[config.mk]
export PLATFORM = asap7
export DESIGN_NAME = serial_add_ctrl
export DESIGN_NICKNAME = d
export VERILOG_FILES = /design/src/rtl/serial_add_ctrl.sv
export SDC_FILE = /design/constraint.sdc
export NUM_CORES = 1
export LEC_CHECK = 0
export BUFFER_PORTS_ARGS = -buffer_cell BUFx2_ASAP7_75t_R
export CORE_MARGIN = 1
export CORE_UTILIZATION = 46
export CORNER = TC
export DETAILED_ROUTE_END_ITERATION = 16
export PLACE_DENSITY = 0.7
export SETUP_SLACK_MARGIN = 10.0
export SLEW_MARGIN = 30
export SYNTH_ARGS = -nofsm -noshare
export SYNTH_HDL_FRONTEND = slang
export SYNTH_SLANG_ARGS = --single-unit
[constraint.sdc]
# times in ps, capacitances in fF
create_clock -name clk -period 221 [get_ports clk]
set_input_delay 33.15 -clock clk [delete_from_list [all_inputs] [get_ports clk]]
set_output_delay 33.15 -clock clk [all_outputs]
set_load 2 [all_outputs]
[src/rtl/serial_add_ctrl.sv]
// Bit-serial adder sequencer: drives one external full-adder cell LSB first,
// carrying through carry_q, and presents {cout, sum} over a valid/ready handshake.
//   state | meaning
//   IDLE  | waiting for an operand pair (in_ready high)
//   RUN   | one operand bit per clock through the full-adder cell
//   DONE  | result held on sum/cout until consumer takes it
module serial_add_ctrl #(
    parameter int WIDTH = 8
) (
    input  logic             clk,
    input  logic             rst_n,
    input  logic             in_valid,
    output logic             in_ready,
    input  logic [WIDTH-1:0] op_a,
    input  logic [WIDTH-1:0] op_b,
    input  logic             op_cin,
    output logic             out_valid,
    input  logic             out_ready,
    output logic [WIDTH-1:0] sum,
    output logic             cout,
    output logic             fa_a,
    output logic             fa_b,
    output logic             fa_cin,
    input  logic             fa_sum,
    input  logic             fa_cout
);

    localparam int CW = $clog2(WIDTH);
    localparam logic [CW-1:0] CNT_LAST = CW'(WIDTH - 1);

    typedef enum logic [1:0] {
        IDLE = 2'd0,
        RUN  = 2'd1,
        DONE = 2'd2
    } state_t;

    state_t           state_q;
    state_t           state_d;
    logic [WIDTH-1:0] a_sh;
    logic [WIDTH-1:0] b_sh;
    logic [WIDTH-1:0] sum_sh;
    logic             carry_q;
    logic [CW-1:0]    cnt_q;
    logic             accept;
    logic             last_bit;

    assign accept   = in_valid & in_ready;
    assign last_bit = (cnt_q == CNT_LAST);

    always_ff @(posedge clk or negedge rst_n) begin
        if (!rst_n) begin
            state_q <= IDLE;
        end else begin
            state_q <= state_d;
        end
    end

    always_comb begin
        state_d = state_q;
        case (state_q)
            IDLE:    if (in_valid) state_d = RUN;
            RUN:     if (last_bit) state_d = DONE;
            DONE:    if (out_ready) state_d = IDLE;
            default: state_d = IDLE;
        endcase
    end

    // fa_* come from registers only, so there is no loop through the external cell.
    always_comb begin
        in_ready  = 1'b0;
        out_valid = 1'b0;
        sum       = '0;
        cout      = 1'b0;
        fa_a      = 1'b0;
        fa_b      = 1'b0;
        fa_cin    = 1'b0;
        case (state_q)
            IDLE: in_ready = 1'b1;
            RUN: begin
                fa_a   = a_sh[0];
                fa_b   = b_sh[0];
                fa_cin = carry_q;
            end
            DONE: begin
                out_valid = 1'b1;
                sum       = sum_sh;
                cout      = carry_q;
            end
            default: ;
        endcase
    end

    always_ff @(posedge clk or negedge rst_n) begin
        if (!rst_n) begin
            a_sh    <= '0;
            b_sh    <= '0;
            sum_sh  <= '0;
            carry_q <= 1'b0;
            cnt_q   <= '0;
        end else if (accept) begin
            a_sh    <= op_a;
            b_sh    <= op_b;
            carry_q <= op_cin;
            cnt_q   <= '0;
        end else if (state_q == RUN) begin
            a_sh    <= a_sh >> 1;
            b_sh    <= b_sh >> 1;
            sum_sh  <= {fa_sum, sum_sh[WIDTH-1:1]};
            carry_q <= fa_cout;
            cnt_q   <= cnt_q + CW'(1);
        end
    end

endmodule

==> summary.md, run 1 <==
| Metric | Value |
|---|---|
| Outcome | `finished with violations` |
| Failing checks | `negative setup slack` |
| CTS tree | `done` |
| Worst slew pin tran | `134 ps` |
| H-tree depth | `2` |
| Reg2reg start | `state_q[0]` |
| Wire length per cell | `1.77 um` |
| Sw Share | `36.4%` |
| Largest net degree at the start of global routing | `31` |
| Power Dens Cells | `29800 mW/mm^2` |
| RD Place Congestion | `0.485` |
| P_leak | `24.8 nW` |
| Total die area | `79.9 um^2` |
| Sequential group share of total power | `32.1%` |
| Hold violation total from the final report | `0` |
| Final Non-Filler Cells | `292` |
| Placeable Area | `46.3 um^2` |
| Crit Path Max Fanout | `6` |
| CTS Buffer Depth | `2` |
| Setup CP Type | `flop to output pin` |
| P_int | `0.000602 W` |
| Worst Setup End Kind | `output pin` |
| RSZ-0062 raised after global routing | `yes` |
| Pins over their slew limit | `0` |
| Antenna cell count | `0` |
| Yosys warning total | `1` |
| WHS Endpoint | `state_q[1]` |
| Rows | `25` |
| M3 wire len | `262 um` |
| Area delta synth->final | `43.5%` |
| Root buf cell | `BUFx2` |
| Grt ovf | `0` |
| Share of layout cells above drive strength 1 | `42.1%` |
| GRT M3 Usage | `17.0%` |
| CTS Sinks | `30` |
| Minimum clock period | `251 ps` |
| Post-layout util | `68.6%` |
| Num ports | `37` |
| FF-to-FF setup slack | `-10 ps` |
| Vias | `1850` |
| Reg2Reg Depth | `6` |
| Gr busiest metal | `M2` |
| Min-Delay Path Class | `input port to flop` |
| HPWL Detailed | `329 um` |
| DRC viols | `0` |
| Cells after Synth | `145` |
| WP data required | `188 ps` |
| CP Data Arrival Time | `218 ps` |
| Routed wl M4 | `62 um` |
| Unique masters post-synth | `26` |
| Initial Util | `47.8%` |
| Clock transition at path regs | `30 ps` |
| Setup violations, final | `25` |
| Tcrit/Tclk final | `114%` |
| Cells after DPL | `259` |
| Hold Crit Depth | `3` |
| Synth async-reset ratio | `100%` |
| Die height | `8.94 um` |
| Comb power frac | `55.1%` |
| Average instance area after synthesis | `0.153 um^2` |
| DRT M2 WL | `168 um` |
| Peak supply drop | `7010 uV` |
| Vias per inst | `6.34` |
| First-pass GRT wire length | `826 um` |
| Total CTS buffers | `5` |
| Synth top cells by count | `DFFASRHQNx1, INVx1, AO32x1` |
| Net count, final | `264` |
| Achievable Freq | `3990 MHz` |
| Total track usage | `8.32%` |
| P_sw | `0.000344 W` |
| Netlist Area Pre-Place | `22.1 um^2` |
| Initial drt markers | `36` |
| Setup Skew | `4.72 ps` |
| FF-to-FF End | `cnt_q[2]` |
| Hold Startpoint | `out_ready` |
| Initial DRT Pass Iterations | `2` |
| Clock Power Share | `12.7%` |
| Setup total negative slack | `-393 ps` |
| Worst Setup Start Kind | `flop` |
| M2 Use GR | `17.5%` |
| Area leader, netlist | `DFFASRHQNx1` |
| Most frequent cell after synthesis | `DFFASRHQNx1` |
| Yosys reg bits | `30` |
| Vias in the first global route | `1779` |
| Final wirelength | `517 um` |
| Ys flop type | `DFFASRHQNx1` |
| Max cap viols | `0` |
| PortBufs | `36` |
| Worst-Skew Late Latency | `51 ps` |
| Sequential share of the synthesized area | `51.4%` |
| Die X | `8.94 um` |
| Final WS setup | `-29.9 ps` |
| Share of the synthesized area in the top cell type | `51.4%` |
| M4 GRT Util | `3.52%` |
| Slew headroom | `58.3%` |
| Area contributors post-synth | `DFFASRHQNx1, AO32x1, AND3x1, INVx1, AO21x1` |
| Post-route ant nets | `0` |
[critical path, stage by stage (launching register included)]
cell and delay [ps]:
DFFASRHQNx1 78, BUFx6f 31, NAND2x2 21, NOR2x1 14, BUFx3 22
[metrics by stage]
stage | hold slack (ps) | instance area, um^2 | power [W] | setup slack [ps]
detailed placement | 47.8 | 27.5 | 0.000712 | 6.81
CTS | 4.00 | 30.9 | 0.000909 | -30.1
finish | 3.95 | 31.8 | 0.000946 | -29.9
floorplan | 12.0 | 23.4 | 0.000645 | 10.2
global route | 1.12 | 31.8 | 0.000976 | -38.2
global placement | 47.8 | 27.5 | 0.000703 | 9.46
[state kept, by name (all words and copies together) (netlist names)]
name,count
sum_sh,8
cnt_q,3
state_q,2
b_sh,8
carry_q,1
a_sh,8
[routing by layer]
| layer | share of wire [%] | vias to the layer above |
|---|---|---|
| M1 | - | 675 |
| M2 | 32 | 1017 |
| M3 | 51 | 131 |
| M6 | 0 | 0 |
| M7 | 0 | - |
| M4 | 12 | 27 |
| M5 | 4.4 | 0 |
[placed cells by master, fill, tap and decap left out, drive strengths merged]
master | synthesis | final
INV | 24 | 25
AND5 | 1 | 1
OR2 | 1 | 1
AO21 | 20 | 20
AND3 | 15 | 17
OA211 | 3 | 3
TIEHI | 1 | 30
BUF | 10 | 72
AO32 | 15 | 15
OA21 | 1 | 3
OR3 | 1 | 1
NOR2 | 9 | 9
AND2 | 1 | 1
DFFASRHQN | 30 | 30
OA31 | 1 | 1
AOI21 | 7 | 7
AO31 | 1 | 1
NAND3 | 1 | 1
OAI22 | 1 | 1
NAND2 | 2 | 3
[cells by family after synthesis]
kind of cell           share of synthesized area [%]
flip-flops                                      51.4
AO/OA/AOI/OAI                                   24.8
buffers and inverters                           9.49
other                                          0.198
AND/OR/NAND/NOR                                 14.1
[power groups by stage]
stage               Sequential, W  Combinational [W]  Clock [W]
detailed placement       0.000309           0.000404          0
finish                   0.000304           0.000522   0.000120
floorplan                0.000303           0.000342          0
CTS                      0.000304           0.000485   0.000121
global route             0.000307           0.000542   0.000126
global placement         0.000307           0.000397          0
[worst max path at each step]
stage	slack [ps]	to	startpoint
finish	-30	sum[1]	state_q[0]
CTS	-30	fa_b	state_q[0]
floorplan	10	a_sh[0]	state_q[0]
global route	-38	sum[3]	state_q[0]
global placement	9	b_sh[6]	state_q[1]
detailed placement	7	b_sh[2]	state_q[1]
[what timing repair did]
| action | 4_1_cts | 5_1_grt |
|---|---|---|
| resized for setup | 28 | 8 |
| setup buffers | 11 | 4 |
| hold buffers | 4 | 0 |
| pin swaps | 9 | 19 |
| hold endpoints to repair | 4 | 0 |
| setup endpoints to repair | 31 | 37 |
| cloned | 5 | 2 |
[cell type report]
| class | count | area [um^2] |
|---|---|---|
| inverters | 24 | 1.12 |
| multi-input cells | 85 | 9.61 |
| clock inverters | 1 | 0.0729 |
| well taps | 50 | 1.46 |
| tie cells | 30 | 1.31 |
| fillers | 247 | 14.5 |
| repair buffers | 65 | 6.04 |
| flip-flops and latches | 30 | 11.4 |
| clock buffers | 7 | 0.773 |
Power figures use the tool's default switching activity.
==> run 2: changes to the inputs <==
Settings changed: ABC_AREA set to 1, GPL_TIMING_DRIVEN set to 1, PLACE_DENSITY 0.7 to not set, PLACE_DENSITY_LB_ADDON set to 0.08.
==> summary.md, run 2 <==
| Metric | Value |
|---|---|
| HPWL Detailed | `343 um (was 329 um)` |
| Num ports | `37 (unchanged)` |
| Wire length per cell | `1.45 um (was 1.77 um)` |
| M2 Use GR | `14.9% (was 17.5%)` |
| Total CTS buffers | `5 (unchanged)` |
| CTS Sinks | `30 (unchanged)` |
| Setup violations, final | `20 (was 25)` |
| DRC viols | `0 (unchanged)` |
| Initial DRT Pass Iterations | `2 (unchanged)` |
| Yosys reg bits | `30 (unchanged)` |
| RD Place Congestion | `0.536 (was 0.485)` |
| GRT M3 Usage | `13.2% (was 17.0%)` |
| Area delta synth->final | `40.2% (was 43.5%)` |
| Total die area | `92.1 um^2 (was 79.9 um^2)` |
| Failing checks | `negative setup slack (unchanged)` |
| Largest regs | `a_sh (8), b_sh (8), sum_sh (8) (unchanged)` |
| Vias | `1808 (was 1850)` |
| Root buf cell | `BUFx2 (unchanged)` |
| Antenna cell count | `0 (unchanged)` |
| CP Cell Sequence | `BUFx3 -> AND2x2 -> BUFx2 (was BUFx6f -> NAND2x2 -> NOR2x1 -> BUFx3)` |
| Synth async-reset ratio | `100% (unchanged)` |
| Average instance area after synthesis | `0.148 um^2 (was 0.153 um^2)` |
| H-tree depth | `2 (unchanged)` |
| Slew headroom | `58.8% (was 58.3%)` |
| Cells after Synth | `180 (was 145)` |
| Initial drt markers | `51 (was 36)` |
| Post-route ant nets | `0 (unchanged)` |
| Synth top cells by count | `NAND2x1, DFFASRHQNx1, INVx1 (was DFFASRHQNx1, INVx1, AO32x1)` |
| CP peak stage delay | `76 ps (was 78 ps)` |
| Net count, final | `295 (was 264)` |
| WP data required | `188 ps (about the same)` |
| Worst Setup End Kind | `output pin (unchanged)` |
| Die X | `9.60 um (was 8.94 um)` |
| Pins over their slew limit | `0 (unchanged)` |
| First-pass GRT wire length | `770 um (was 826 um)` |
| Die height | `9.60 um (was 8.94 um)` |
| Largest net degree at the start of global routing | `31 (unchanged)` |
| Final Non-Filler Cells | `327 (was 292)` |
| Crit Path Max Fanout | `12 (was 6)` |
| Most frequent cell after synthesis | `NAND2x1 (was DFFASRHQNx1)` |
| Initial Util | `48.2% (was 47.8%)` |
| Min-Delay Path Class | `input port to async pin (was input port to flop)` |
| Ys flop type | `DFFASRHQNx1 (unchanged)` |
| Achievable Freq | `4010 MHz (was 3990 MHz)` |
| CP bufs+invs | `2 (unchanged)` |
| Rows | `27 (was 25)` |
| Yosys warning total | `1 (unchanged)` |
| Reg2Reg Depth | `8 (was 6)` |
| Area leader, netlist | `DFFASRHQNx1 (unchanged)` |
| Worst Setup Start Kind | `flop (unchanged)` |
| Most frequent cells in the layout | `BUFx2, DFFASRHQNx1, TIEHIx1 (unchanged)` |
| Final WS setup | `-28.5 ps (was -29.9 ps)` |
| Outcome | `finished with violations (unchanged)` |
| Most common cell after layout, fill and taps aside | `BUFx2 (unchanged)` |
| Max cap viols | `0 (unchanged)` |
| CTS Buffer Depth | `2 (unchanged)` |
| Vias per inst | `5.53 (was 6.34)` |
| Sequential share of the synthesized area | `42.8% (was 51.4%)` |
| Clock transition at path regs | `28 ps (was 30 ps)` |
| FF-to-FF setup slack | `-6 ps (was -10 ps)` |
| PortBufs | `36 (unchanged)` |
| FF-to-FF End | `b_sh[2] (was cnt_q[2])` |
| RSZ-0062 raised after global routing | `yes (unchanged)` |
| Share of the synthesized area in the top cell type | `42.8% (was 51.4%)` |
| Setup total negative slack | `-329 ps (was -393 ps)` |
| Total track usage | `6.79% (was 8.32%)` |
| Worst slew pin tran | `132 ps (was 134 ps)` |
| Unique masters post-synth | `26 (unchanged)` |
| Setup Skew | `4.20 ps (was 4.72 ps)` |
| Reg2reg start | `state_q[0] (unchanged)` |
| Power Dens Cells | `27900 mW/mm^2 (was 29800 mW/mm^2)` |
| CTS tree | `done (unchanged)` |
| Netlist Area Pre-Place | `26.6 um^2 (was 22.1 um^2)` |
| Gr busiest metal | `M2 (unchanged)` |
| Vias in the first global route | `1756 (was 1779)` |
| Hold violation total from the final report | `0 (unchanged)` |
| CP Data Arrival Time | `216 ps (was 218 ps)` |
| Minimum clock period | `250 ps (was 251 ps)` |
| M4 GRT Util | `2.78% (was 3.52%)` |
| Grt ovf | `0 (unchanged)` |
| Share of layout cells above drive strength 1 | `46.5% (was 42.1%)` |
| Cells after DPL | `302 (was 259)` |
| Tcrit/Tclk final | `113% (was 114%)` |
| P_leak | `28.1 nW (was 24.8 nW)` |
| Worst-Skew Late Latency | `50 ps (was 51 ps)` |
| Placeable Area | `55.1 um^2 (was 46.3 um^2)` |
| Peak supply drop | `5900 uV (was 7010 uV)` |
| Slowest CP cell | `DFFASRHQNx1 (unchanged)` |
| Crit-path leading delay family | `flip-flops (unchanged)` |
| Final wirelength | `475 um (was 517 um)` |
| Setup CP Type | `flop to output pin (unchanged)` |
| Area contributors post-synth | `DFFASRHQNx1, NAND2x1, NAND3x2, NAND2x2, NOR2x1 (was DFFASRHQNx1, AO32x1, AND3x1, INVx1, AO21x1)` |
run 2: cell type report:
| cell class | instances | area, um^2 |
|---|---|---|
| flip-flops and latches | 30 | 11.4 |
| tie cells | 30 | 1.31 |
| clock buffers | 8 | 0.889 |
| well taps | 54 | 1.57 |
| repair buffers | 66 | 6.58 |
| fillers | 293 | 17.9 |
| inverters | 30 | 1.46 |
| multi-input cells | 109 | 14.1 |
run 2: timing repair:
item | in CTS | in global routing
setup buffers | 5 | 3
endpoints found under the hold margin | 6 | 3
resized for setup | 15 | 37
gates cloned | 0 | 2
pin swaps | 1 | 17
hold buffers | 6 | 3
endpoints found under the setup margin | 14 | 39
run 2: routing by layer:
metal	up-vias	wire length [um]	share of wire (%)
M4	26	45	9.5
M7	-	0	0
M1	696	-	-
M6	0	0	0
M2	983	176	37
M5	0	21	4.4
M3	103	231	49
run 2: cell families after synthesis:
logic type	synth area share (%)
flops	42.8
compound gates	8.84
simple gates	38.9
buf+inv	9.28
other cells	0.165
run 2: worst max-delay path by stage:
stage,from,end,slack [ps],depth (start not counted)
floorplan,state_q[0],b_sh[6],-7,5
CTS,state_q[0],in_ready,-27,3
finish,state_q[0],in_ready,-29,3
detailed placement,state_q[1],a_sh[5],15,6
global placement,state_q[1],a_sh[5],16,6
global route,state_q[0],fa_a,-36,5
run 2: power breakdown:
part	total [W]	leakage [nW]	internal (W)	switching (W)
Sequential	0.000295	4.90	0.000239	0.0000554
Clock	0.000123	1.06	0.0000681	0.0000545
Combinational	0.000622	22.2	0.000294	0.000328
Total	0.00104	28.1	0.000601	0.000438
run 2: per-stage QoR:
| step | util (%) | total power [W] | hold WS, ps | worst slack, ps | area, um^2 |
|---|---|---|---|---|---|
| after floorplan | - | 0.000686 | 12.0 | -7.23 | 28.0 |
| after global placement | 59.1 | 0.000766 | 55.7 | 16.2 | 32.6 |
| after detailed placement | 59.1 | 0.000767 | 55.9 | 14.8 | 32.6 |
| after CTS | 63.3 | 0.000941 | 0.0369 | -27.4 | 34.9 |
| after global routing | 67.6 | 0.00108 | 0.0165 | -36.1 | 37.2 |
| final | 67.6 | 0.00104 | 0.855 | -28.5 | 37.2 |
run 2: worst reg2reg max path: stages, from the launching register on:
cell,delay [ps]
DFFASRHQNx1,76
INVx3,20
NAND2x2,15
BUFx3,21
BUFx6f,17
INVx5,9
BUFx12f,21
NAND2x2,12
NAND3x2,17
==> run 3: changes to the inputs <==
Settings changed: CORE_UTILIZATION 46 to 30.
==> summary.md, run 3 (synthesis gave the netlist of run 2 again) <==
| Metric | Value |
|---|---|
| CTS tree | `done (unchanged)` |
| H-tree depth | `2 (unchanged)` |
| CP peak stage delay | `76 ps (about the same)` |
| Grt ovf | `0 (unchanged)` |
| Total die area | `130 um^2 (was 92.1 um^2)` |
| P_sw | `0.000399 W (was 0.000438 W)` |
| DRT M2 WL | `199 um (was 176 um)` |
| Peak supply drop | `6060 uV (was 5900 uV)` |
| Most frequent cells in the layout | `BUFx2, DFFASRHQNx1, TIEHIx1 (unchanged)` |
| Worst Setup Start Kind | `flop (unchanged)` |
| Minimum clock period | `244 ps (was 250 ps)` |
| Sequential group share of total power | `30.2% (was 28.4%)` |
| Vias | `1724 (was 1808)` |
| Root buf cell | `BUFx2 (unchanged)` |
| CP bufs+invs | `3 (was 2)` |
| Hold Slack | `0.933 ps (was 0.855 ps)` |
| Hold violation total from the final report | `0 (unchanged)` |
| Wire length per cell | `1.46 um (was 1.45 um)` |
| Setup total negative slack | `-568 ps (was -329 ps)` |
| Failing checks | `negative setup slack (unchanged)` |
| Min-Delay Path Class | `input port to async pin (unchanged)` |
| Slowest CP cell | `DFFASRHQNx1 (unchanged)` |
| Setup Skew | `3.93 ps (was 4.20 ps)` |
| Initial Util | `31.0% (was 48.2%)` |
| Clock transition at path regs | `27 ps (was 28 ps)` |
| Dpl cell area | `32.5 um^2 (was 32.6 um^2)` |
| First-pass GRT wire length | `810 um (was 770 um)` |
| Comb power frac | `60.9% (was 59.8%)` |
| PortBufs | `36 (unchanged)` |
| Post-route ant nets | `0 (unchanged)` |
| Routed wl M4 | `27 um (was 45 um)` |
| CTS Buffer Depth | `2 (unchanged)` |
| Vias per inst | `5.04 (was 5.53)` |
| Max cap viols | `0 (unchanged)` |
| Final WS setup | `-22.8 ps (was -28.5 ps)` |
| RD Place Congestion | `0.513 (was 0.536)` |
| Largest regs | `a_sh (8), b_sh (8), sum_sh (8) (unchanged)` |
| Vias in the first global route | `1717 (was 1756)` |
| Crit-path leading delay family | `flip-flops (unchanged)` |
| P_leak | `27.2 nW (was 28.1 nW)` |
| Pins over their slew limit | `0 (unchanged)` |
| HPWL Detailed | `353 um (was 343 um)` |
| Die height | `11.4 um (was 9.60 um)` |
| M3 wire len | `251 um (was 231 um)` |
| CP Data Arrival Time | `211 ps (was 216 ps)` |
| CTS Sinks | `30 (unchanged)` |
| Sw Share | `42.9% (was 42.1%)` |
| Final-layout fill cell count | `485 (was 293)` |
| Total CTS buffers | `5 (unchanged)` |
| Worst-Skew Late Latency | `49 ps (was 50 ps)` |
| P_int | `0.000530 W (was 0.000601 W)` |
| Worst slew pin tran | `139 ps (was 132 ps)` |
| Power Total | `0.000928 W (was 0.00104 W)` |
| Initial DRT Pass Iterations | `2 (unchanged)` |
| Tcrit/Tclk final | `110% (was 113%)` |
| Net count, final | `297 (was 295)` |
| Rows | `34 (was 27)` |
| WP data required | `188 ps (about the same)` |
| Initial drt markers | `60 (was 51)` |
| Crit Path Max Fanout | `4 (was 12)` |
| CP Cell Sequence | `INVx3 -> NAND2x2 -> BUFx6f -> NOR2x1 -> BUFx3 (was BUFx3 -> AND2x2 -> BUFx2)` |
| Area delta synth->final | `36.4% (was 40.2%)` |
| Outcome | `finished with violations (unchanged)` |
| Final wirelength | `501 um (was 475 um)` |
| Post-layout util | `42.2% (was 67.6%)` |
| Placeable Area | `85.8 um^2 (was 55.1 um^2)` |
| Die X | `11.4 um (was 9.60 um)` |
| DRC viols | `0 (unchanged)` |
| Slew headroom | `56.7% (was 58.8%)` |
| Antenna cell count | `0 (unchanged)` |
| RSZ-0062 raised after global routing | `yes (unchanged)` |
| Post-route cell area | `36.2 um^2 (was 37.2 um^2)` |
| Worst Setup End Kind | `output pin (unchanged)` |
| Achievable Freq | `4100 MHz (was 4010 MHz)` |
| Largest net degree at the start of global routing | `31 (unchanged)` |
| Setup CP Type | `flop to output pin (unchanged)` |
| Power Dens Cells | `25600 mW/mm^2 (was 27900 mW/mm^2)` |
| Setup violations, final | `34 (was 20)` |
| Clock Power Share | `8.9% (was 11.8%)` |
| Share of layout cells above drive strength 1 | `41.6% (was 46.5%)` |
| Total track usage | `4.86% (was 6.79%)` |
| Most common cell after layout, fill and taps aside | `BUFx2 (unchanged)` |
| Num ports | `37 (unchanged)` |
-- run 3: worst paths after layout --
path,endpoint,depth (start not counted),slack [ps],startpoint
setup / recovery,fa_a,5,-23,state_q[0]
hold / removal,a_sh[5],1,0.9,rst_n
setup reg to reg,b_sh[2],7,-22,state_q[0]
hold reg to reg,b_sh[7],1,57,b_sh[7]
max in group asynchronous,b_sh[6],1,185,rst_n
min in group clk,b_sh[1],3,3,op_b[1]
-- run 3: cell type report --
class	instances	area, um^2	share of cell area, %
tie	30	1.31	3.62
inverter	30	1.46	4.02
sequential	30	11.4	31.4
tap	68	1.98	5.47
multi-input combinational	109	13.2	36.5
timing repair buffer	67	6.30	17.4
clock buffer	7	0.510	1.41
timing repair inverter	1	0.0875	0.241
-- run 3: per-stage QoR --
step / std cells / setup slack [ps]
2_1_floorplan: 209 / -7.23
3_3_place_gp: 313 / -4.91
3_5_place_dp: 313 / -6.50
4_1_cts: 332 / -25.1
5_1_grt: 342 / -33.2
6_report: 342 / -22.8
-- run 3: power groups by stage --
| stage | combinational (W) | sequential, W | clock, W |
|---|---|---|---|
| 2_1_floorplan | 0.000405 | 0.000281 | 0 |
| 3_3_place_gp | 0.000460 | 0.000286 | 0 |
| 3_5_place_dp | 0.000459 | 0.000287 | 0 |
| 4_1_cts | 0.000514 | 0.000281 | 0.0000852 |
| 5_1_grt | 0.000592 | 0.000284 | 0.0000909 |
| 6_report | 0.000565 | 0.000280 | 0.0000829 |
-- run 3: per-layer routing --
metal / global-route usage (%) / part of all wire (%) / vias to the layer above
M7: 0 / 0 / -
M6: 0 / 0 / 0
M5: 1.87 / 4.6 / 0
M4: 1.86 / 5.4 / 26
M3: 9.50 / 50 / 69
M2: 10.6 / 40 / 930
M1: - / - / 699
-- run 3: repair_timing --
| item | 4_1_cts | 5_1_grt |
|---|---|---|
| gates cloned | 2 | 1 |
| setup buffers | 8 | 7 |
| hold endpoints to repair | 2 | 3 |
| endpoints found under the setup margin | 24 | 43 |
| hold buffers | 2 | 3 |
| resized for setup | 29 | 16 |
| pin swaps | 16 | 4 |
